This run uses the ASAP7 PDK with modified .lib files. The gates' delay, capacitance and power values were changed, so the results differ from those of the original ASAP7. The other PDK files (.lef, .gds, wire RC) are unchanged.

File: config.mk
export PLATFORM = asap7
export DESIGN_NAME = noc_test_node_flat
export DESIGN_NICKNAME = d
export VERILOG_FILES = /design/src/rtl/noc_test_node_pkg.sv /design/src/rtl/noc_test_node_if.sv /design/src/rtl/noc_test_node_rx_checker.sv /design/src/rtl/noc_test_node.sv /design/src/flat_wrapper.sv
export SDC_FILE = /design/constraint.sdc
export NUM_CORES = 1
export LEC_CHECK = 0
export ABC_AREA = 1
export BUFFER_PORTS_ARGS = -buffer_cell BUFx4_ASAP7_75t_R
export CAP_MARGIN = 20
export CORE_ASPECT_RATIO = 0.75
export CORE_MARGIN = 2
export CORE_UTILIZATION = 45
export CORNER = TC
export CTS_CLUSTER_SIZE = 28
export DETAILED_ROUTE_END_ITERATION = 6
export PLACE_DENSITY = 0.78
export SYNTH_ARGS = -nofsm -noshare
export SYNTH_HDL_FRONTEND = slang
export SYNTH_HIERARCHICAL = 1
export SYNTH_MINIMUM_KEEP_SIZE = 0
export SYNTH_SLANG_ARGS = --single-unit
export TC_NLDM_LIB_FILES = /design/modified/asap7sc7p5t_AO_RVT_TT_nldm_211120.lib /design/modified/asap7sc7p5t_INVBUF_RVT_TT_nldm_220122.lib /design/modified/asap7sc7p5t_OA_RVT_TT_nldm_211120.lib /design/modified/asap7sc7p5t_SIMPLE_RVT_TT_nldm_211120.lib /design/modified/asap7sc7p5t_SEQ_RVT_TT_nldm_220123.lib
File: constraint.sdc
# times in ps, capacitances in fF
create_clock -name noc_clk -period 544 [get_ports noc_clk]
set_clock_uncertainty 10 [all_clocks]
set_input_delay 54.4 -clock noc_clk [delete_from_list [all_inputs] [get_ports noc_clk]]
set_output_delay 54.4 -clock noc_clk [all_outputs]
set_load 2 [all_outputs]
File: src/rtl/noc_test_node_pkg.sv
// Noc_parameters: mesh geometry, packet format and flit layout shared by
// every NoC test node, its flit interface and its receive checker.
package Noc_parameters;

  localparam int Noc_X_Size   = 2;
  localparam int Noc_Y_Size   = 2;
  localparam int Noc_Node_Num = Noc_X_Size * Noc_Y_Size;
  localparam int Pkt_Len      = 4;

  // Coordinate fields never collapse to zero width on a 1-wide mesh.
  localparam int Coord_X_W = (Noc_X_Size > 1) ? $clog2(Noc_X_Size) : 1;
  localparam int Coord_Y_W = (Noc_Y_Size > 1) ? $clog2(Noc_Y_Size) : 1;
  localparam int Payload_W = 32;
  localparam int Flit_W    = 2 + 2 * Coord_X_W + 2 * Coord_Y_W + Payload_W;

  typedef enum logic [1:0] {
    FLIT_HEAD = 2'd0,
    FLIT_BODY = 2'd1,
    FLIT_TAIL = 2'd2
  } flit_type_e;

  typedef struct packed {
    flit_type_e             ftype;
    logic [Coord_X_W-1:0]   dst_x;
    logic [Coord_Y_W-1:0]   dst_y;
    logic [Coord_X_W-1:0]   src_x;
    logic [Coord_Y_W-1:0]   src_y;
    logic [Payload_W-1:0]   payload;
  } flit_t;

  // Destination of the packet with sequence number seq sent from self_idx;
  // a node never addresses itself, so a self hit is pushed to the next node.
  function automatic int unsigned dest_index(input int unsigned self_idx,
                                             input logic [7:0]  seq);
    int unsigned d;
    d = (self_idx + 32'd1 + 32'(seq)) % Noc_Node_Num;
    if (d == self_idx) begin
      d = (d + 32'd1) % Noc_Node_Num;
    end
    return d;
  endfunction

endpackage

File: src/rtl/noc_test_node_if.sv
// Noc_flit_interface: one valid/ready flit channel between a node and the
// mesh fabric. The sender drives valid/flit, the receiver drives ready.
interface Noc_flit_interface;
  import Noc_parameters::*;

  logic  valid;
  logic  ready;
  flit_t flit;

  modport sender   (output valid, output flit, input  ready);
  modport receiver (input  valid, input  flit, output ready);

endinterface

File: src/rtl/noc_test_node_rx_checker.sv
// noc_rx_checker: sinks every flit ejected to this node, checks addressing,
// HEAD/BODY/TAIL sequencing, flit index and source tag, and counts packets.
module noc_rx_checker
  import Noc_parameters::*;
#(
  parameter int X_ID = 0,
  parameter int Y_ID = 0
) (
  input  logic        i_clk,
  input  logic        i_rst,
  input  logic        i_valid,
  input  flit_t       i_flit,
  output logic        o_ready,
  output logic [15:0] o_pkt_cnt,
  output logic        o_err
);

  localparam logic [7:0] Last_Idx = 8'(Pkt_Len - 1);

  logic        r_ready;
  logic [7:0]  r_idx;
  logic [15:0] r_pkt_cnt;
  logic        r_err;

  logic        w_accept;
  flit_type_e  w_exp_type;
  logic        w_dst_bad;
  logic        w_type_bad;
  logic        w_idx_bad;
  logic        w_src_bad;
  logic        w_any_bad;
  logic        w_is_tail;
  logic [7:0]  w_src_idx;
  logic        w_unused_bits;

  // The sequence number and zero byte are carried for debug only.
  assign w_unused_bits = ^i_flit.payload[23:8];

  // Combinational checks of the flit currently presented on the port.
  always_comb begin
    w_accept   = i_valid && r_ready;
    w_exp_type = FLIT_BODY;
    if (r_idx == 8'd0) begin
      w_exp_type = FLIT_HEAD;
    end else if (r_idx == Last_Idx) begin
      w_exp_type = FLIT_TAIL;
    end else begin
      w_exp_type = FLIT_BODY;
    end
    w_dst_bad  = (i_flit.dst_x != Coord_X_W'(X_ID)) ||
                 (i_flit.dst_y != Coord_Y_W'(Y_ID));
    w_type_bad = (i_flit.ftype != w_exp_type);
    w_idx_bad  = (i_flit.payload[7:0] != r_idx);
    w_src_idx  = 8'(32'(i_flit.src_y) * Noc_X_Size + 32'(i_flit.src_x));
    w_src_bad  = (i_flit.payload[31:24] != w_src_idx);
    w_is_tail  = (i_flit.ftype == FLIT_TAIL);
    w_any_bad  = w_dst_bad || w_type_bad || w_idx_bad || w_src_bad;
  end

  // Expected-index tracking, sticky error flag and received-packet counter.
  always_ff @(posedge i_clk) begin
    if (i_rst) begin
      r_ready   <= 1'b0;
      r_idx     <= 8'd0;
      r_pkt_cnt <= 16'd0;
      r_err     <= 1'b0;
    end else begin
      r_ready <= 1'b1;
      if (w_accept) begin
        if (w_any_bad) begin
          r_err <= 1'b1;
        end
        if (w_is_tail) begin
          r_pkt_cnt <= r_pkt_cnt + 16'd1;
          r_idx     <= 8'd0;
        end else if (r_idx == Last_Idx) begin
          // Over-long packet: resynchronise instead of running off the end.
          r_idx <= 8'd0;
        end else begin
          r_idx <= r_idx + 8'd1;
        end
      end
    end
  end

  assign o_ready   = r_ready;
  assign o_pkt_cnt = r_pkt_cnt;
  assign o_err     = r_err;

endmodule

File: src/rtl/noc_test_node.sv
// noc_test_node: traffic endpoint on one mesh local port. A start pulse
// injects one Pkt_Len-flit packet to a rotating destination; everything the
// fabric ejects here is checked by noc_rx_checker.
module noc_test_node
  import Noc_parameters::*;
#(
  parameter int X_ID = 0,
  parameter int Y_ID = 0
) (
  input  logic                noc_clk,
  input  logic                noc_rst_n,
  input  logic                send_start,
  Noc_flit_interface.sender   noc_sender_if,
  Noc_flit_interface.receiver noc_receiver_if,
  output logic [15:0]         tx_pkt_cnt,
  output logic [15:0]         rx_pkt_cnt,
  output logic                rx_err
);

  localparam int unsigned Self_Idx   = Y_ID * Noc_X_Size + X_ID;
  localparam logic [7:0]  Self_Idx_B = 8'(Self_Idx);
  localparam logic [7:0]  Last_K     = 8'(Pkt_Len - 1);

  typedef enum logic [0:0] {
    TX_IDLE = 1'b0,
    TX_SEND = 1'b1
  } tx_state_e;

  tx_state_e            r_state;
  logic                 r_valid;
  flit_t                r_flit;
  logic [7:0]           r_seq;
  logic [7:0]           r_k;
  logic                 r_pending;
  logic [15:0]          r_tx_cnt;
  logic [Coord_X_W-1:0] r_dst_x;
  logic [Coord_Y_W-1:0] r_dst_y;

  int unsigned          w_next_d;
  logic [Coord_X_W-1:0] w_next_dst_x;
  logic [Coord_Y_W-1:0] w_next_dst_y;
  logic                 w_rx_ready;

  function automatic flit_type_e type_for(input logic [7:0] k);
    flit_type_e t;
    if (k == 8'd0) begin
      t = FLIT_HEAD;
    end else if (k == Last_K) begin
      t = FLIT_TAIL;
    end else begin
      t = FLIT_BODY;
    end
    return t;
  endfunction

  function automatic flit_t build_flit(input logic [Coord_X_W-1:0] dx,
                                       input logic [Coord_Y_W-1:0] dy,
                                       input logic [7:0]           seq,
                                       input logic [7:0]           k);
    flit_t f;
    f.ftype   = type_for(k);
    f.dst_x   = dx;
    f.dst_y   = dy;
    f.src_x   = Coord_X_W'(X_ID);
    f.src_y   = Coord_Y_W'(Y_ID);
    f.payload = {Self_Idx_B, seq, 8'd0, k};
    return f;
  endfunction

  // Destination coordinates for the packet that would start now.
  always_comb begin
    w_next_d     = dest_index(Self_Idx, r_seq);
    w_next_dst_x = Coord_X_W'(w_next_d % Noc_X_Size);
    w_next_dst_y = Coord_Y_W'(w_next_d / Noc_X_Size);
  end

  // Transmit FSM: start/pending handling, flit sequencing, seq and tx count.
  always_ff @(posedge noc_clk) begin
    if (noc_rst_n) begin
      r_state   <= TX_IDLE;
      r_valid   <= 1'b0;
      r_flit    <= '0;
      r_seq     <= 8'd0;
      r_k       <= 8'd0;
      r_pending <= 1'b0;
      r_tx_cnt  <= 16'd0;
      r_dst_x   <= '0;
      r_dst_y   <= '0;
    end else begin
      case (r_state)
        TX_IDLE: begin
          if (send_start || r_pending) begin
            r_pending <= 1'b0;
            r_dst_x   <= w_next_dst_x;
            r_dst_y   <= w_next_dst_y;
            r_k       <= 8'd0;
            r_valid   <= 1'b1;
            r_flit    <= build_flit(w_next_dst_x, w_next_dst_y, r_seq, 8'd0);
            r_state   <= TX_SEND;
          end else begin
            r_valid <= 1'b0;
          end
        end
        TX_SEND: begin
          // One request is remembered; extra pulses fold into it.
          if (send_start) begin
            r_pending <= 1'b1;
          end
          if (noc_sender_if.ready) begin
            if (r_k == Last_K) begin
              r_valid  <= 1'b0;
              r_flit   <= '0;
              r_seq    <= r_seq + 8'd1;
              r_tx_cnt <= r_tx_cnt + 16'd1;
              r_state  <= TX_IDLE;
            end else begin
              r_k    <= r_k + 8'd1;
              r_flit <= build_flit(r_dst_x, r_dst_y, r_seq, r_k + 8'd1);
            end
          end
        end
        default: begin
          r_state <= TX_IDLE;
          r_valid <= 1'b0;
        end
      endcase
    end
  end

  noc_rx_checker #(
    .X_ID (X_ID),
    .Y_ID (Y_ID)
  ) u_rx_checker (
    .i_clk     (noc_clk),
    .i_rst     (noc_rst_n),
    .i_valid   (noc_receiver_if.valid),
    .i_flit    (noc_receiver_if.flit),
    .o_ready   (w_rx_ready),
    .o_pkt_cnt (rx_pkt_cnt),
    .o_err     (rx_err)
  );

  assign noc_receiver_if.ready = w_rx_ready;
  assign noc_sender_if.valid   = r_valid;
  assign noc_sender_if.flit    = r_flit;
  assign tx_pkt_cnt            = r_tx_cnt;

endmodule

File: src/flat_wrapper.sv
// flat-port wrapper written by rule: the top's interface ports become plain ports
module noc_test_node_flat import Noc_parameters::*;
#(
  parameter int X_ID = 0,
  parameter int Y_ID = 0
)
  (noc_clk, noc_rst_n, send_start, tx_pkt_cnt, rx_pkt_cnt, rx_err, noc_sender_if_valid, noc_sender_if_flit, noc_sender_if_ready, noc_receiver_if_valid, noc_receiver_if_flit, noc_receiver_if_ready);
  Noc_flit_interface noc_sender_if_i ();
  Noc_flit_interface noc_receiver_if_i ();
  input  logic noc_clk;
  input  logic noc_rst_n;
  input  logic send_start;
  output logic [15:0] tx_pkt_cnt;
  output logic [15:0] rx_pkt_cnt;
  output logic rx_err;
  output wire logic [$bits(noc_sender_if_i.valid)-1:0] noc_sender_if_valid;
  output wire logic [$bits(noc_sender_if_i.flit)-1:0] noc_sender_if_flit;
  input wire logic [$bits(noc_sender_if_i.ready)-1:0] noc_sender_if_ready;
  input wire logic [$bits(noc_receiver_if_i.valid)-1:0] noc_receiver_if_valid;
  input wire logic [$bits(noc_receiver_if_i.flit)-1:0] noc_receiver_if_flit;
  output wire logic [$bits(noc_receiver_if_i.ready)-1:0] noc_receiver_if_ready;
  assign noc_sender_if_valid = noc_sender_if_i.valid;
  assign noc_sender_if_flit = noc_sender_if_i.flit;
  assign noc_sender_if_i.ready = noc_sender_if_ready;
  assign noc_receiver_if_i.valid = noc_receiver_if_valid;
  assign noc_receiver_if_i.flit = noc_receiver_if_flit;
  assign noc_receiver_if_ready = noc_receiver_if_i.ready;
  noc_test_node #(.X_ID(X_ID), .Y_ID(Y_ID)) u_core (.noc_clk(noc_clk), .noc_rst_n(noc_rst_n), .send_start(send_start), .noc_sender_if(noc_sender_if_i), .noc_receiver_if(noc_receiver_if_i), .tx_pkt_cnt(tx_pkt_cnt), .rx_pkt_cnt(rx_pkt_cnt), .rx_err(rx_err));
endmodule
File: asap7_excerpts/config.mk
# Some lines of asap7/config.mk
# The design's config.mk overrides what is set with ?=.
export DONT_USE_CELLS          = *x1p*_ASAP7* *xp*_ASAP7*
export DONT_USE_CELLS          += SDF* ICG*
export IO_PLACER_H             ?= M4
export IO_PLACER_V             ?= M5
export PLACE_DENSITY ?= 0.60
export MIN_ROUTING_LAYER       ?= M2
export MIN_CLK_ROUTING_LAYER   ?= M4
export MAX_ROUTING_LAYER       ?= M7
File: asap7_excerpts/tech.lef
# Some lines of asap7/lef/asap7_tech_1x_201209.lef
LAYER M1
  TYPE ROUTING ;
  DIRECTION VERTICAL ;
  PITCH 0.036 ;
  WIDTH 0.018 ;
END M1
LAYER M2
  TYPE ROUTING ;
  DIRECTION HORIZONTAL ;
  WIDTH 0.018 ;
  PITCH 0.045 0.036 ;
END M2
LAYER M3
  TYPE ROUTING ;
  DIRECTION VERTICAL ;
  PITCH 0.036 ;
  WIDTH 0.018 ;
END M3
LAYER M4
  TYPE ROUTING ;
  DIRECTION HORIZONTAL ;
  PITCH 0.048 ;
  WIDTH 0.024 ;
END M4
LAYER M5
  TYPE ROUTING ;
  DIRECTION VERTICAL ;
  PITCH 0.048 ;
  WIDTH 0.024 ;
END M5
LAYER M6
  TYPE ROUTING ;
  DIRECTION HORIZONTAL ;
  PITCH 0.064 ;
  WIDTH 0.032 ;
END M6
LAYER M7
  TYPE ROUTING ;
  DIRECTION VERTICAL ;
  PITCH 0.064 ;
  WIDTH 0.032 ;
  TYPE ROUTING ;
  DIRECTION VERTICAL ;
END M7
# Some lines of asap7/lef/asap7sc7p5t_28_R_1x_220121a.lef
SITE asap7sc7p5t
  CLASS CORE ;
  SIZE 0.054 BY 0.270 ;
END asap7sc7p5t
File: asap7_excerpts/setRC.tcl
# Some lines of asap7/setRC.tcl
# kohm/um and fF/um, for estimates until the routed wires are extracted.
set_layer_rc -layer M2 -resistance 4.62311E-02 -capacitance 1.84542E-01
set_layer_rc -layer M3 -resistance 3.63251E-02 -capacitance 1.53955E-01
set_layer_rc -layer M4 -resistance 2.03083E-02 -capacitance 1.89434E-01
set_layer_rc -layer M5 -resistance 1.93005E-02 -capacitance 1.71593E-01
set_layer_rc -layer M6 -resistance 1.18619E-02 -capacitance 1.76146E-01
set_layer_rc -layer M7 -resistance 1.25311E-02 -capacitance 1.47030E-01
set_wire_rc -signal -resistance 3.23151E-02 -capacitance 1.73323E-01
set_wire_rc -clock -resistance 5.13971E-02 -capacitance 1.44549E-01
File: asap7_excerpts/modified/cells.lib
/* Modified .lib (not the original ASAP7 values) */
/* Excerpt of the modified library that the flow read. It holds, for a selection of cell families,
   the type with the most instances after synthesis of the first run. Some cells of the worst setup
   path after synthesis of the first run are included. Delay tables are given for some arcs of that
   path, cut to the rows and columns near its slews and loads. Where several tables fit an arc's
   edges, the slowest sets its delay; tables that set no delay on this path are left out. Further
   tables are examples, with their first few index points only. Units and nominal conditions, the
   same in each file, are given once. Everything else is left out. */
/* /design/modified/asap7sc7p5t_AO_RVT_TT_nldm_211120.lib (modified) */
library (asap7sc7p5t_AO_RVT_TT_nldm_211120) {
  delay_model : table_lookup;
  capacitive_load_unit (1,ff);
  leakage_power_unit : "1pW";
  time_unit : "1ps";
  voltage_unit : "1V";
  nom_voltage : 0.7;
  lu_table_template (delay_template_7x7_x1) {
    variable_1 : input_net_transition;
    variable_2 : total_output_net_capacitance;
  }
  power_lut_template (power_template_7x7_x1) {
    variable_1 : input_transition_time;
    variable_2 : total_output_net_capacitance;
  }
  cell (AO21x1_ASAP7_75t_R) {
    area : 0.08748;
    leakage_power () {
      value : 188.066;
    }
    pin (Y) {
      direction : output;
      function : "(A1 * A2) + (B)";
      internal_power () {
        related_pin : "B";
        when : "(!A1 * !A2)";
        rise_power (power_template_7x7_x1) {
          index_1 ("5, 10");
          index_2 ("0.72, 1.44");
          values ( \
            "0.0707504, 0.0735882", \
            "0.0678384, 0.0705159" \
          );
        }
      }
    }
    pin (A1) {
      direction : input;
      capacitance : 0.567145;
    }
    pin (A2) {
      direction : input;
      capacitance : 0.58142;
    }
    pin (B) {
      direction : input;
      capacitance : 0.582152;
    }
  }
  cell (AOI21x1_ASAP7_75t_R) {
    area : 0.11664;
    pin (Y) {
      direction : output;
      function : "(!A1 * !B) + (!A2 * !B)";
      timing () {
        related_pin : "A2";
        timing_sense : negative_unate;
        timing_type : combinational;
        cell_rise (delay_template_7x7_x1) {
          index_1 ("5, 10, 20");
          index_2 ("0.36, 0.72");
          values ( \
            "5.64241, 6.56218", \
            "6.5312, 7.43981", \
            "7.98022, 9.03443" \
          );
        }
      }
    }
    pin (A1) {
      direction : input;
      capacitance : 1.13477;
    }
    pin (A2) {
      direction : input;
      capacitance : 0.982555;
    }
    pin (B) {
      direction : input;
      capacitance : 1.15706;
    }
  }
}
/* /design/modified/asap7sc7p5t_INVBUF_RVT_TT_nldm_220122.lib (modified) */
library (asap7sc7p5t_INVBUF_RVT_TT_nldm_211120) {
  lu_table_template (delay_template_7x7_x1) {
    variable_1 : input_net_transition;
    variable_2 : total_output_net_capacitance;
  }
  power_lut_template (power_template_7x7_x1) {
    variable_1 : input_transition_time;
    variable_2 : total_output_net_capacitance;
  }
  cell (BUFx2_ASAP7_75t_R) {
    area : 0.0729;
    leakage_power () {
      value : 211.46;
    }
    pin (Y) {
      direction : output;
      function : "A";
      timing () {
        related_pin : "A";
        timing_sense : positive_unate;
        timing_type : combinational;
        cell_rise (delay_template_7x7_x1) {
          index_1 ("5, 10");
          index_2 ("1.44, 2.88");
          values ( \
            "11.6546, 13.9364", \
            "12.878, 15.1118" \
          );
        }
      }
    }
    pin (A) {
      direction : input;
      capacitance : 0.598392;
    }
  }
  cell (INVx1_ASAP7_75t_R) {
    area : 0.04374;
    leakage_power () {
      value : 71.6223;
    }
    pin (Y) {
      direction : output;
      function : "!A";
      timing () {
        related_pin : "A";
        timing_sense : negative_unate;
        timing_type : combinational;
        cell_rise (delay_template_7x7_x1) {
          index_1 ("5, 10, 20");
          index_2 ("0.72, 1.44");
          values ( \
            "5.18036, 7.38094", \
            "6.52452, 8.71193", \
            "8.6949, 11.4514" \
          );
        }
      }
      internal_power () {
        related_pin : "A";
        rise_power (power_template_7x7_x1) {
          index_1 ("5, 10");
          index_2 ("0.72, 1.44");
          values ( \
            "0.0887505, 0.0910726", \
            "0.084853, 0.0870437" \
          );
        }
      }
    }
    pin (A) {
      direction : input;
      capacitance : 0.880298;
    }
  }
}
/* /design/modified/asap7sc7p5t_OA_RVT_TT_nldm_211120.lib (modified) */
library (asap7sc7p5t_OA_RVT_TT_nldm_211120) {
  lu_table_template (delay_template_7x7_x1) {
    variable_1 : input_net_transition;
    variable_2 : total_output_net_capacitance;
  }
  cell (OA21x2_ASAP7_75t_R) {
    area : 0.10206;
    leakage_power () {
      value : 257.842;
    }
    pin (Y) {
      direction : output;
      function : "(A1 * B) + (A2 * B)";
      timing () {
        related_pin : "A1";
        timing_sense : positive_unate;
        timing_type : combinational;
        cell_rise (delay_template_7x7_x1) {
          index_1 ("5, 10, 20");
          index_2 ("1.44, 2.88, 5.76");
          values ( \
            "22.297, 26.1955, 32.9619", \
            "23.9047, 27.8005, 34.5585", \
            "27.404, 31.2406, 38.0105" \
          );
        }
      }
    }
    pin (A1) {
      direction : input;
      capacitance : 0.787651;
    }
    pin (A2) {
      direction : input;
      capacitance : 0.830545;
    }
    pin (B) {
      direction : input;
      capacitance : 0.813169;
    }
  }
}
/* /design/modified/asap7sc7p5t_SIMPLE_RVT_TT_nldm_211120.lib (modified) */
library (asap7sc7p5t_SIMPLE_RVT_TT_nldm_211120) {
  lu_table_template (delay_template_7x7_x1) {
    variable_1 : input_net_transition;
    variable_2 : total_output_net_capacitance;
  }
  cell (AND2x4_ASAP7_75t_R) {
    area : 0.1458;
    pin (Y) {
      direction : output;
      function : "(A * B)";
      timing () {
        related_pin : "B";
        timing_sense : positive_unate;
        timing_type : combinational;
        cell_fall (delay_template_7x7_x1) {
          index_1 ("10, 20, 40, 80");
          index_2 ("2.88, 5.76");
          values ( \
            "11.5728, 13.3507", \
            "13.6795, 15.4536", \
            "17.3482, 19.1591", \
            "22.4519, 24.4261" \
          );
        }
      }
    }
    pin (A) {
      direction : input;
      capacitance : 1.02282;
    }
    pin (B) {
      direction : input;
      capacitance : 0.986417;
    }
  }
  cell (AND3x1_ASAP7_75t_R) {
    area : 0.08748;
    leakage_power () {
      value : 209.581;
    }
    pin (Y) {
      direction : output;
      function : "(A * B * C)";
    }
    pin (A) {
      direction : input;
      capacitance : 0.589755;
    }
    pin (B) {
      direction : input;
      capacitance : 0.553015;
    }
    pin (C) {
      direction : input;
      capacitance : 0.55229;
    }
  }
  cell (NAND2x1_ASAP7_75t_R) {
    area : 0.08748;
    leakage_power () {
      value : 208.929;
    }
    pin (Y) {
      direction : output;
      function : "(!A) + (!B)";
      timing () {
        related_pin : "A";
        timing_sense : negative_unate;
        timing_type : combinational;
        cell_rise (delay_template_7x7_x1) {
          index_1 ("5, 10");
          index_2 ("1.44, 2.88, 5.76");
          values ( \
            "7.87137, 11.2825, 18.0449", \
            "8.94086, 12.3406, 19.1079" \
          );
        }
      }
    }
    pin (A) {
      direction : input;
      capacitance : 1.46547;
    }
    pin (B) {
      direction : input;
      capacitance : 1.46569;
    }
  }
  cell (NOR2x1_ASAP7_75t_R) {
    area : 0.08748;
    leakage_power () {
      value : 145.251;
    }
    pin (Y) {
      direction : output;
      function : "(!A * !B)";
    }
    pin (A) {
      direction : input;
      capacitance : 1.2517;
    }
    pin (B) {
      direction : input;
      capacitance : 1.27147;
    }
  }
  cell (NOR2x2_ASAP7_75t_R) {
    area : 0.1458;
    pin (Y) {
      direction : output;
      function : "(!A * !B)";
      timing () {
        related_pin : "A";
        timing_sense : negative_unate;
        timing_type : combinational;
        cell_fall (delay_template_7x7_x1) {
          index_1 ("40, 80");
          index_2 ("2.88, 5.76, 11.52");
          values ( \
            "15.1181, 19.3157, 26.0761", \
            "20.1915, 26.0377, 35.0514" \
          );
        }
      }
    }
    pin (A) {
      direction : input;
      capacitance : 2.41349;
    }
    pin (B) {
      direction : input;
      capacitance : 2.56354;
    }
  }
  cell (OR3x1_ASAP7_75t_R) {
    area : 0.08748;
    leakage_power () {
      value : 217.33;
    }
    pin (Y) {
      direction : output;
      function : "(A) + (B) + (C)";
      timing () {
        related_pin : "A";
        timing_sense : positive_unate;
        timing_type : combinational;
        cell_fall (delay_template_7x7_x1) {
          index_1 ("10, 20");
          index_2 ("0.72, 1.44, 2.88");
          values ( \
            "19.8213, 22.4822, 26.8637", \
            "21.9454, 24.5997, 28.976" \
          );
        }
      }
    }
    pin (A) {
      direction : input;
      capacitance : 0.851773;
    }
    pin (B) {
      direction : input;
      capacitance : 0.796409;
    }
    pin (C) {
      direction : input;
      capacitance : 0.796821;
    }
  }
  cell (TIELOx1_ASAP7_75t_R) {
    area : 0.04374;
    leakage_power () {
      value : 3.01317;
    }
    pin (L) {
      direction : output;
      function : "0";
    }
  }
  cell (XOR2x2_ASAP7_75t_R) {
    area : 0.16038;
    leakage_power () {
      value : 540.807;
    }
    pin (Y) {
      direction : output;
      function : "(A * !B) + (!A * B)";
      timing () {
        related_pin : "A";
        timing_sense : negative_unate;
        timing_type : combinational;
        when : "B";
        cell_fall (delay_template_7x7_x1) {
          index_1 ("20, 40, 80");
          index_2 ("1.44, 2.88");
          values ( \
            "23.4828, 25.7871", \
            "26.5233, 28.8219", \
            "30.5929, 32.9038" \
          );
        }
      }
    }
    pin (A) {
      direction : input;
      capacitance : 1.03134;
    }
    pin (B) {
      direction : input;
      capacitance : 1.08867;
    }
  }
}
/* /design/modified/asap7sc7p5t_SEQ_RVT_TT_nldm_220123.lib (modified) */
library (asap7sc7p5t_SEQ_RVT_TT_nldm_220123) {
  lu_table_template (delay_template_7x7) {
    variable_1 : input_net_transition;
    variable_2 : total_output_net_capacitance;
  }
  power_lut_template (passive_power_template_7x1) {
    variable_1 : input_transition_time;
  }
  cell (DFFHQNx1_ASAP7_75t_R) {
    area : 0.2916;
    leakage_power () {
      value : 291.766;
    }
    pin (QN) {
      direction : output;
      function : "IQN";
      timing () {
        related_pin : "CLK";
        timing_sense : non_unate;
        timing_type : rising_edge;
        cell_rise (delay_template_7x7) {
          index_1 ("5, 10");
          index_2 ("2.88, 5.76, 11.52");
          values ( \
            "49.5468, 60.5921, 80.2089", \
            "50.9851, 62.0289, 81.6458" \
          );
        }
      }
    }
    pin (CLK) {
      direction : input;
      capacitance : 0.583925;
      internal_power () {
        when : "(!D * !QN)";
        fall_power (passive_power_template_7x1) {
          index_1 ("5, 10, 20");
          values ( \
            "0.321349, 0.319427, 0.316123" \
          );
        }
      }
    }
    pin (D) {
      direction : input;
      capacitance : 0.687351;
    }
    ff (IQN,IQNN) {
      clocked_on : "CLK";
      next_state : "!D";
    }
  }
}
Results with the modified .lib:
### The excerpt's cells in the synthesized netlist of the first run

Cells by type
* INVx1: number 93, area 4.068 sq um
* DFFHQNx1: number 83, area 24.203 sq um
* AO21x1: number 53, area 4.636 sq um
* AND3x1: number 41, area 3.587 sq um
* NAND2x1: number 40, area 3.499 sq um
* NOR2x1: number 35, area 3.062 sq um
* AOI21x1: number 33, area 3.849 sq um
* BUFx2: number 25, area 1.822 sq um
* XOR2x2: number 12, area 1.925 sq um
* OA21x2: number 8, area 0.816 sq um
* OR3x1: number 8, area 0.700 sq um
* AND2x4: number 7, area 1.021 sq um
* NOR2x2: number 4, area 0.583 sq um
* TIELOx1: number 1, area 0.044 sq um
* other types (24): number 95, area 12.218 sq um
* total: number 538, area 66.033 sq um

### Slew, load and delay along the worst setup path after synthesis of the first run

Ideal clock, no wire load.

* kind: reg-to-reg
* launch clock arrival: 0.0 ps

Arcs
* DFFHQNx1: pins CLK->QN, edges rise->rise, slew at the input 0.0 ps, fanout 5, output load 5.12 fF, arc delay 56.7 ps, arrival at the output 56.7 ps
* NOR2x2: pins A->Y, edges rise->fall, slew at the input 46.1 ps, fanout 6, output load 4.78 fF, arc delay 18.8 ps, arrival at the output 75.5 ps
* AND2x4: pins B->Y, edges fall->fall, slew at the input 20.1 ps, fanout 4, output load 4.47 fF, arc delay 14.7 ps, arrival at the output 90.2 ps
* NAND2x1: pins A->Y, edges fall->rise, slew at the input 7.3 ps, fanout 3, output load 3.85 fF, arc delay 14.1 ps, arrival at the output 104.3 ps
* XOR2x2: pins A->Y, edges rise->fall, slew at the input 23.8 ps, fanout 3, output load 2.57 fF, arc delay 25.9 ps, arrival at the output 130.1 ps
* OR3x1: pins A->Y, edges fall->fall, slew at the input 12.1 ps, fanout 2, output load 1.96 fF, arc delay 24.5 ps, arrival at the output 154.7 ps
* AOI21x1: pins A2->Y, edges fall->rise, slew at the input 15.0 ps, fanout 1, output load 0.69 fF, arc delay 8.1 ps, arrival at the output 162.8 ps

* arrival time: 162.8 ps
* required time: 517.1 ps
* setup slack: 354.3 ps

Results with the modified .lib:
==> flow_summary.yaml, run 1 <==
power_and_ir_drop:
  switchingPower_mw: 0.101
  p_int_mw: 0.156
  p_sw_share_pct: 39.2
  power_density_nw_per_um2: 3370
  p_clk_share_pct: 46.8
  power_mw: 0.257
  combPwrFrac_pct: 12.2
  ir_drop_mv: 1.14
  seq_power_share_pct: 40.9
  leakage_nw: 121
routing:
  firstDrtPassIters: 3
  vias: 4407
  wirelength_um: 1290
  route.detailed.drc: 0
  vias_per_cell: 6.35
  drt_iter0_markers: 76
  ant_nets: 0
  wire_per_inst_um: 1.86
placement:
  dp_hpwl_um: 1000
  io_buffer_count: 81
  routabilityCongestion: 0.536
sta:
  fin_crit_sh_pct: 51.8
  finalSetupViolCount: 0
  worstMarginPinSlew_ps: 140
  maxSlewViolCount: 0
  finalSetupTns_ps: 0
  finalHoldViolations: 0
  fmaxAchievable_mhz: 3550
  max_slew_margin_pct: 56.2
  period_needed_ps: 282
  rsz0062_at_grt: "no"
floorplan:
  chipHeight_um: 14.5
  die_area_um2: 261
  io-pin-count: 116
  start_util_pct: 46.2
  core_area_um2: 143
  dieWidth_um: 18.0
  rows: 38
clock_network:
  clk_latency_ps: 45
  cts_resized: 0
  cts-root-buf: "BUFx4"
  cts_made_buffers: 9
  cts_tree: "done"
  cts.clk_slew.worst_paths_ps: 21
  htreeDepth: 3
  clockBufferDepth: 2
  cts_sinks: 83
  post-cts-setup-buffers: 0
  cts_hold_buf: 0
global_routing:
  grt_use_total_pct: 6.02
  overflow: 0
  grt_pass1_wl_um: 2050
  grt_pass1_vias: 4255
  grt_max_degree: 51
worst_setup_path:
  crit_required_ps: 575
  critical_path_class: "reg2reg"
  crit_arrival_ps: 312
  critPathMaxFanout: 20
  critPathCaptureType: "register"
  worst_setup_path_start_kind: "register"
synthesis:
  syn_area_per_cell_um2: 0.123
  synth_cell_type_count: 38
  ys_seq_area_share_pct: 36.7
  ys_ff_latch: 83
  synthCells: 538
  ys_warn_count: 34
  syn-cell-area_um2: 66.0
final_layout:
  syn2layout_area_growth_pct: 15.4
  diodes: 0
  drive_gt1_share_pct: 29.1
  finalNetCount: 656
status:
  status: "finished clean"
flow_run:
  cap_viol_max_count: 0
hold_path:
  hold_path_class: "in2reg"
[cells in the mapped netlist]
master    instances  area share, %
INVx1            93            6.2
DFFHQNx1         83             37
AO21x1           53            7.0
AND3x1           41            5.4
NAND2x1          40            5.3
NOR2x1           35            4.6
AOI21x1          33            5.8
AND2x2           30            4.0
BUFx2            25            2.8
XOR2x2           12            2.9
NAND3x1           9            2.2
AO22x1            8            1.6
OA21x2            8            1.2
OR3x1             8            1.1
AND2x4            7            1.5
AND4x1            6           0.93
AOI211x1          6            1.6
NOR2x2            4           0.88
XNOR2x2           4           0.97
AND3x4            3           0.93
AND4x2            3           0.53
AO31x2            3            1.1
BUFx3             3           0.40
AOI221x1          2           0.62
BUFx12f           2           0.79
BUFx6f            2           0.44
INVx2             2           0.18
NAND2x2           2           0.44
OA211x2           2           0.35
AND5x1            1           0.18
AO21x2            1           0.15
BUFx4f            1           0.18
BUFx8             1           0.26
INVx4             1           0.13
INVx6             1           0.18
OAI21x1           1           0.18
TIELOx1           1          0.066
XNOR2x1           1           0.26
[worst paths after layout]
path                                                        startpoint                                   endpoint  slack, ps  depth (start not counted)
worst max-delay path                         u_core/r_state$_SDFF_PP0_  u_core/noc_sender_if.flit[3]$_SDFFE_PP0P_        262                          7
worst min-delay path                               noc_sender_if_ready         u_core/tx_pkt_cnt[15]$_SDFFE_PP0P_         24                          3
worst max register to register               u_core/r_state$_SDFF_PP0_  u_core/noc_sender_if.flit[3]$_SDFFE_PP0P_        262                          7
worst min register to register  u_core/u_rx_checker/o_err$_SDFFE_PP0P_     u_core/u_rx_checker/o_err$_SDFFE_PP0P_         32                          1
[flip-flops by register name, summed over array words and instances (netlist names), 8 cells and up]
name and cells:
u_core/noc_sender_if.flit 20, u_core/tx_pkt_cnt 16, u_core/u_rx_checker/o_pkt_cnt 16, u_core/r_k 8, u_core/r_seq 8, u_core/u_rx_checker/r_idx 8
[critical path, cell delays in order (launching register included)]
cell	delay (ps)
DFFHQNx1	76
INVx6	16
NOR2x1	21
NOR2x1	67
INVx1	32
NAND2x1	17
OA21x2	26
NOR2x1	7
[cells in the final DEF, fill, tap and decap left out, types with 3 or more instances in the layout]
master    instances
AO21x1           53
AOI211x1          6
AO22x1            8
INVx2             5
AND2x2           30
NOR2x2            4
AOI21x1          33
BUFx4            90
XOR2x2           12
OR3x1             8
DFFHQNx1         83
AND4x1            6
AND2x4            7
XNOR2x2           4
INVx1            93
NOR2x1           35
OA21x2            8
AND4x2            3
AND3x1           41
TIELOx1          18
NAND3x1           9
AO31x2            3
AND3x4            3
NAND2x1          40
[power by group through the flow]
stage	clock network [mW]	registers (mW)	logic (mW)
floorplan	0	0.108	0.0273
global placement	0	0.109	0.0311
detailed placement	0	0.109	0.0315
CTS	0.123	0.105	0.0315
global route	0.128	0.105	0.0333
finish	0.120	0.105	0.0314
[per-stage QoR]
step	cell area, µm²	worst slack (ps)	util (%)	hold slack [ps]	instances
3_3_place_gp	74.1	265	51.8	32.2	678
2_1_floorplan	66.8	354	-	30.9	555
6_report	76.2	262	53.3	24.0	694
4_1_cts	76.2	262	53.3	22.4	694
3_5_place_dp	74.1	260	51.8	32.6	678
5_1_grt	76.2	252	53.3	20.7	694
[kinds of logic (layout without fill, tap and decap cells)]
logic type	count (synthesis)	in the layout	synth area share (%)
AO/OA/AOI/OAI	117	117	19.6
XOR/XNOR	17	17	4.15
other	1	18	0.0662
flip-flops	83	83	36.7
AND/OR/NAND/NOR	189	189	28.0
buffers and inverters	131	194	11.5
[cell type report]
class / count / area [µm²]
Sequential cell: 83 / 24.2
Inverter: 97 / 4.39
Timing Repair Buffer: 81 / 8.27
Tap cell: 76 / 2.22
Fill cell: 770 / 66.7
Multi-Input combinational cell: 323 / 34.2
Clock inverter: 5 / 0.335
Tie cell: 18 / 0.787
Clock buffer: 11 / 1.79
[routing by layer]
metal / global-route usage [%] / vias up / wire length, µm
M5: 2.48 / 0 / 73
M7: 0 / - / 0
M6: 0 / 0 / 0
M1: - / 1838 / -
M2: 13.4 / 2276 / 523
M4: 2.61 / 71 / 117
M3: 11.1 / 222 / 577
Note: power is estimated with default switching activity, not from simulation.
==> run 2, diff against run 1 <==
- ABC_AREA: 1 -> 0
- PLACE_DENSITY: 0.78 -> 0.81
- clock period: 544 -> 240 ps (I/O delays scaled with it)
Results with the modified .lib:
==> run 2 against run 1 <==
Synthesized cell count down 5.4%. Setup slack worse by 240 ps. Die area is 2.4% lower. Critical path depth is 2 lower. Wire length is 6.8% higher. Clock power up 110%. Non-clock buffer count up 30. Total power rose by 120%. Sequential cell count is the same.
==> flow_summary.yaml, run 2 <==
final_layout:
  layout_commonest_cell: "BUFx4"
  nFillCells: 682
  ff_latch_area_um2: 24.2
  finalNetCount: 640
  syn2layout_area_growth_pct: 18.6
  diodes: 0
  multiInputGateArea_um2: 32.2
  drive_gt1_share_pct: 35.4
  final_cell_mix: "BUFx4, DFFHQNx1, INVx1"
  largest_reg_flops: 20
routing:
  wire_per_inst_um: 2.04
  vias: 4710
  firstDrtPassIters: 4
  vias_per_cell: 6.97
  ant_nets: 0
  drt_iter0_markers: 127
  wirelength_um: 1380
  route.detailed.drc: 0
sta:
  fmaxAchievable_mhz: 4530
  finalHoldViolations: 0
  fin_crit_sh_pct: 91.9
  period_needed_ps: 221
  finalSetupTns_ps: 0
  timing.final.ws_setup_ps: 19.3
  finalSetupViolCount: 0
  max_slew_margin_pct: 72.2
  worstMarginPinSlew_ps: 88.8
  maxSlewViolCount: 0
  rsz0062_at_grt: "no"
synthesis:
  synth_top_cell_by_area: "DFFHQNx1"
  ys_ff_latch: 83
  ys_warn_count: 34
  synthArstFlopShare_pct: 0
  synthCells: 509
  yosysMostFrequentCell: "DFFHQNx1"
  ys_seq_area_share_pct: 37.9
  syn-cell-area_um2: 63.9
  syn_area_per_cell_um2: 0.126
  synth_cell_type_count: 37
  synth_top_flop_cell: "DFFHQNx1"
  synth_top_cell_area_share_pct: 37.9
  synthTopCellsByArea: "DFFHQNx1, INVx1, BUFx2"
  synth.top_cells.by_count: "DFFHQNx1, INVx1, BUFx2"
status:
  status: "finished clean"
clock_network:
  cts-root-buf: "BUFx4"
  cts_made_buffers: 9
  cts.clk_slew.worst_paths_ps: 21
  clockBufferDepth: 2
  clk_latency_ps: 45
  cts_sinks: 83
  cts_tree: "done"
  htreeDepth: 3
  post-cts-setup-buffers: 0
floorplan:
  dieWidth_um: 17.8
  start_util_pct: 46.8
  die_area_um2: 254
  io-pin-count: 116
  rows: 37
  chipHeight_um: 14.3
  core_area_um2: 136
global_routing:
  grt_use_total_pct: 6.49
  grt_pass1_vias: 4396
  m4_usage_pct: 3.48
  grt_pass1_wl_um: 2200
  use_m3_pct: 11.8
  grt_busiest_layer: "M2"
  grt_max_degree: 27
  overflow: 0
  gr-usage-m2_pct: 15.2
worst_setup_path:
  slowest_stage: "DFFHQNx1"
  crit_required_ps: 264
  critical_path_class: "reg2reg"
  critPathMaxFanout: 20
  path_buf_inv: 1
  worst_setup_path_start_kind: "register"
  crit_family: "flip-flops"
  critPathMostFrequentCell: "OA21x2"
  max_stage_delay_ps: 70
  critPathCaptureType: "register"
  crit_arrival_ps: 245
  crit_chain: "NOR2x1 -> NAND3x1 -> BUFx6f -> OA21x2 -> OA21x2"
power_and_ir_drop:
  power_density_nw_per_um2: 7440
  ir_drop_mv: 2.55
  power_mw: 0.564
  leakage_nw: 124
placement:
  io_buffer_count: 81
  dp_slack_ps: 23.6
  routabilityCongestion: 0.547
  dp_hpwl_um: 1070
hold_path:
  hold_path_class: "in2reg"
flow_run:
  cap_viol_max_count: 0
run 2: changes by cell type after synthesis, sizes merged, moves of 16 or more:
| cell | delta |
|---|---|
| AND2 | -20 |
| OR4 | +21 |
| BUF | +17 |
| NAND2 | -28 |
| AO21 | -38 |
| AOI21 | -26 |
| INV | -16 |
| NOR2 | -23 |
| OR3 | +24 |
run 2: what timing repair did:
| item | in CTS | in global routing |
|---|---|---|
| hold buffers | 2 | 0 |
| endpoints found under the hold margin | 2 | 0 |
| resized for setup | 0 | 0 |
run 2: kinds of logic (layout without fill, tap and decap cells):
group | Yosys count | after routing | synth area share [%]
and+or+nand+nor | 184 | 184 | 27.9
AOI/OAI and AO/OA | 84 | 84 | 16.1
xor gates and xnor gates | 25 | 25 | 6.37
buffers and inverters | 132 | 208 | 11.6
other | 1 | 18 | 0.0685
DFF | 83 | 83 | 37.9
run 2: worst paths after layout:
| kind | slack [ps] | cells after the start | start | end |
|---|---|---|---|---|
| max | 19 | 5 | u_core/r_k[1]$_SDFFE_PP0P_ | u_core/tx_pkt_cnt[6]$_SDFFE_PP0P_ |
| min | 3 | 3 | noc_sender_if_ready | u_core/noc_sender_if.flit[35]$_SDFFE_PP0P_ |
| max reg2reg | 19 | 5 | u_core/r_k[1]$_SDFFE_PP0P_ | u_core/tx_pkt_cnt[6]$_SDFFE_PP0P_ |
| min reg2reg | 36 | 1 | u_core/r_dst_y$_SDFFE_PP0P_ | u_core/r_dst_y$_SDFFE_PP0P_ |
run 2: layer usage:
metal	vias to the layer above	wire, µm
M3	303	617
M5	0	30
M6	0	0
M4	46	169
M7	-	0
M1	1884	-
M2	2477	561
run 2: per-stage QoR:
| stage | util (%) | instances | area (µm²) | hold slack, ps |
|---|---|---|---|---|
| after CTS | 55.5 | 676 | 75.8 | 1.80 |
| after floorplan | - | 526 | 64.6 | 24.8 |
| after global placement | 54.0 | 658 | 73.7 | 35.4 |
| after detailed placement | 54.0 | 658 | 73.7 | 35.8 |
| final | 55.5 | 676 | 75.8 | 2.94 |
| after global routing | 55.5 | 676 | 75.8 | 1.56 |
run 2: power by group:
group	internal, mW	switching (mW)	leakage (nW)	total (mW)
sequential	0.232	0.00378	23.2	0.236
combinational	0.0232	0.0470	97.4	0.0703
clock	0.0849	0.173	3.77	0.258
run 2: worst register-to-register path, stage by stage (launching register included):
cell and delay (ps):
DFFHQNx1 70, NOR2x1 25, NAND3x1 24, BUFx6f 25
OA21x2 35, OA21x2 22
run 2: area by class of cell:
type / count / area share, %
clock inverters: 3 / 0.366
tie cells: 18 / 1.04
multi-input cells: 293 / 42.5
inverters: 81 / 4.68
clock buffers: 13 / 2.19
flip-flops and latches: 83 / 31.9
well taps: 74 / 2.85
repair buffers: 111 / 14.4
==> run 3, diff against run 2 <==
- CTS_BUF_LIST: not set -> BUFx16f_ASAP7_75t_R
- RECOVER_POWER: not set -> 50
Results with the modified .lib:
==> run 3 against run 2 <==
Combinational power decreased by 0.7%. Die area unchanged. Total power increased by 24%. Sequential power increased by 2%. Highest routed layer unchanged.
==> flow_summary.yaml, run 3 (synthesis results as in run 2) <==
routing:
  wirelength_um: 1390
  dr_wl_m3_um: 619
  vias: 4788
  route.m4.wl_um: 169
  vias_per_cell: 7.10
  wire_per_inst_um: 2.07
  wl_m2_um: 570
  firstDrtPassIters: 4
  drt_iter0_markers: 98
  route.detailed.drc: 0
  ant_nets: 0
final_layout:
  final_cell_mix: "INVx1, DFFHQNx1, BUFx4"
  layout_commonest_cell: "INVx1"
  syn2layout_area_growth_pct: 20.6
  multiInputGateArea_um2: 32.2
  nFillCells: 670
  ff_latch_area_um2: 24.2
  drive_gt1_share_pct: 34.5
  finalNetCount: 638
  diodes: 0
  largest_reg_flops: 20
worst_setup_path:
  r2r_slack_ps: 14
  cp.depth: 4
  path_buf_inv: 1
  max_stage_delay_ps: 57
  crit_path_end: "u_core/r_k[1]$_SDFFE_PP0P_"
  r2r_cells: 4
  crit_family: "compound AO/OA/AOI/OAI gates"
  crit_chain: "BUFx2 -> OAI21x1 -> OA211x2 -> OA21x2"
  crit_path_start: "u_core/r_state$_SDFF_PP0_"
  crit_required_ps: 258
  crit_arrival_ps: 244
  r2r_start: "u_core/r_state$_SDFF_PP0_"
  critical_path_class: "reg2reg"
  worst_setup_path_start_kind: "register"
  critPathCaptureType: "register"
  slowest_stage: "OA211x2"
  critPathMaxFanout: 9
  worstReg2RegEnd: "u_core/r_k[1]$_SDFFE_PP0P_"
global_routing:
  grt_use_total_pct: 6.52
  grt_pass1_vias: 4411
  grt_max_degree: 27
  grt_pass1_wl_um: 2210
  overflow: 0
power_and_ir_drop:
  switchingPower_mw: 0.258
  leakage_nw: 127
  combPwrFrac_pct: 9.9
  p_int_mw: 0.444
  seq_power_share_pct: 34.2
  p_sw_share_pct: 36.7
  power_density_nw_per_um2: 9100
  ir_drop_mv: 4.07
  p_clk_share_pct: 55.8
placement:
  dp_hpwl_um: 1070
  io_buffer_count: 81
  routabilityCongestion: 0.547
clock_network:
  cts.clk_slew.worst_paths_ps: 9
  cts_tree: "done"
  cts_sinks: 83
  post-cts-setup-buffers: 0
  clk_latency_ps: 36
  clockBufferDepth: 2
  cts_resized: 0
  cts_made_buffers: 9
  cts_hold_buf: 0
  htreeDepth: 3
  cts-root-buf: "BUFx16f"
sta:
  finalHoldViolations: 0
  whs_ps: 9.37
  maxSlewViolCount: 0
  period_needed_ps: 226
  worstMarginPinSlew_ps: 108
  fmaxAchievable_mhz: 4420
  finalSetupViolCount: 0
  fin_crit_sh_pct: 94.2
  finalSetupTns_ps: 0
  max_slew_margin_pct: 66.4
  rsz0062_at_grt: "no"
floorplan:
  start_util_pct: 46.8
  die_area_um2: 254
  io-pin-count: 116
  core_area_um2: 136
  rows: 37
  chipHeight_um: 14.3
  dieWidth_um: 17.8
flow_run:
  cap_viol_max_count: 0
status:
  status: "finished clean"
hold_path:
  hold_path_class: "in2reg"
run 3: metrics by stage:
step / total power [mW] / instance area [µm²] / utilization (%) / std cells / setup WS, ps
after detailed placement: 0.314 / 73.7 / 54.0 / 658 / 23.6
after global placement: 0.313 / 73.7 / 54.0 / 658 / 24.5
after global routing: 0.722 / 77.0 / 56.4 / 674 / 8.71
after floorplan: 0.298 / 64.6 / - / 526 / 19.5
final: 0.701 / 77.0 / 56.4 / 674 / 13.9
after CTS: 0.707 / 77.3 / 56.6 / 674 / 23.6
run 3: worst min-delay path, cell delays in order:
cell and delay, ps:
BUFx4 16, AO21x1 12, AND3x1 9
run 3: power by group through the flow:
stage	Combinational [mW]	Sequential, mW	Clock (mW)
after floorplan	0.0526	0.245	0
after global placement	0.0686	0.245	0
after detailed placement	0.0694	0.245	0
after CTS	0.0696	0.240	0.397
after global routing	0.0734	0.240	0.408
final	0.0698	0.240	0.391
run 3: layout make-up:
cell class	instances	share of cell area (%)
Clock buffer	10	4.16
Clock inverter	6	0.530
Inverter	81	4.60
Multi-Input combinational cell	293	41.8
Sequential cell	83	31.4
Tap cell	74	2.80
Tie cell	18	1.02
Timing Repair Buffer	109	13.7
run 3: worst min-delay path by stage:
stage,start,endpoint,slack [ps],cells after the start
after floorplan,noc_receiver_if_valid,u_core/u_rx_checker/r_idx[0]$_SDFFE_PP0P_,25,2
after global placement,u_core/r_dst_y$_SDFFE_PP0P_,u_core/r_dst_y$_SDFFE_PP0P_,35,1
after detailed placement,u_core/r_dst_y$_SDFFE_PP0P_,u_core/r_dst_y$_SDFFE_PP0P_,36,1
after CTS,noc_receiver_if_valid,u_core/u_rx_checker/r_idx[0]$_SDFFE_PP0P_,8,3
after global routing,noc_receiver_if_valid,u_core/u_rx_checker/r_idx[0]$_SDFFE_PP0P_,8,3
final,noc_receiver_if_valid,u_core/u_rx_checker/r_idx[0]$_SDFFE_PP0P_,9,3
run 3: routing by layer:
metal | vias up | part of all wire, % | track usage, %
M1 | 1882 | - | -
M2 | 2549 | 41 | 15.2
M3 | 310 | 44 | 11.8
M4 | 47 | 12 | 3.53
M5 | 0 | 2.4 | 1.48
M6 | 0 | 0 | 0
M7 | - | 0 | 0
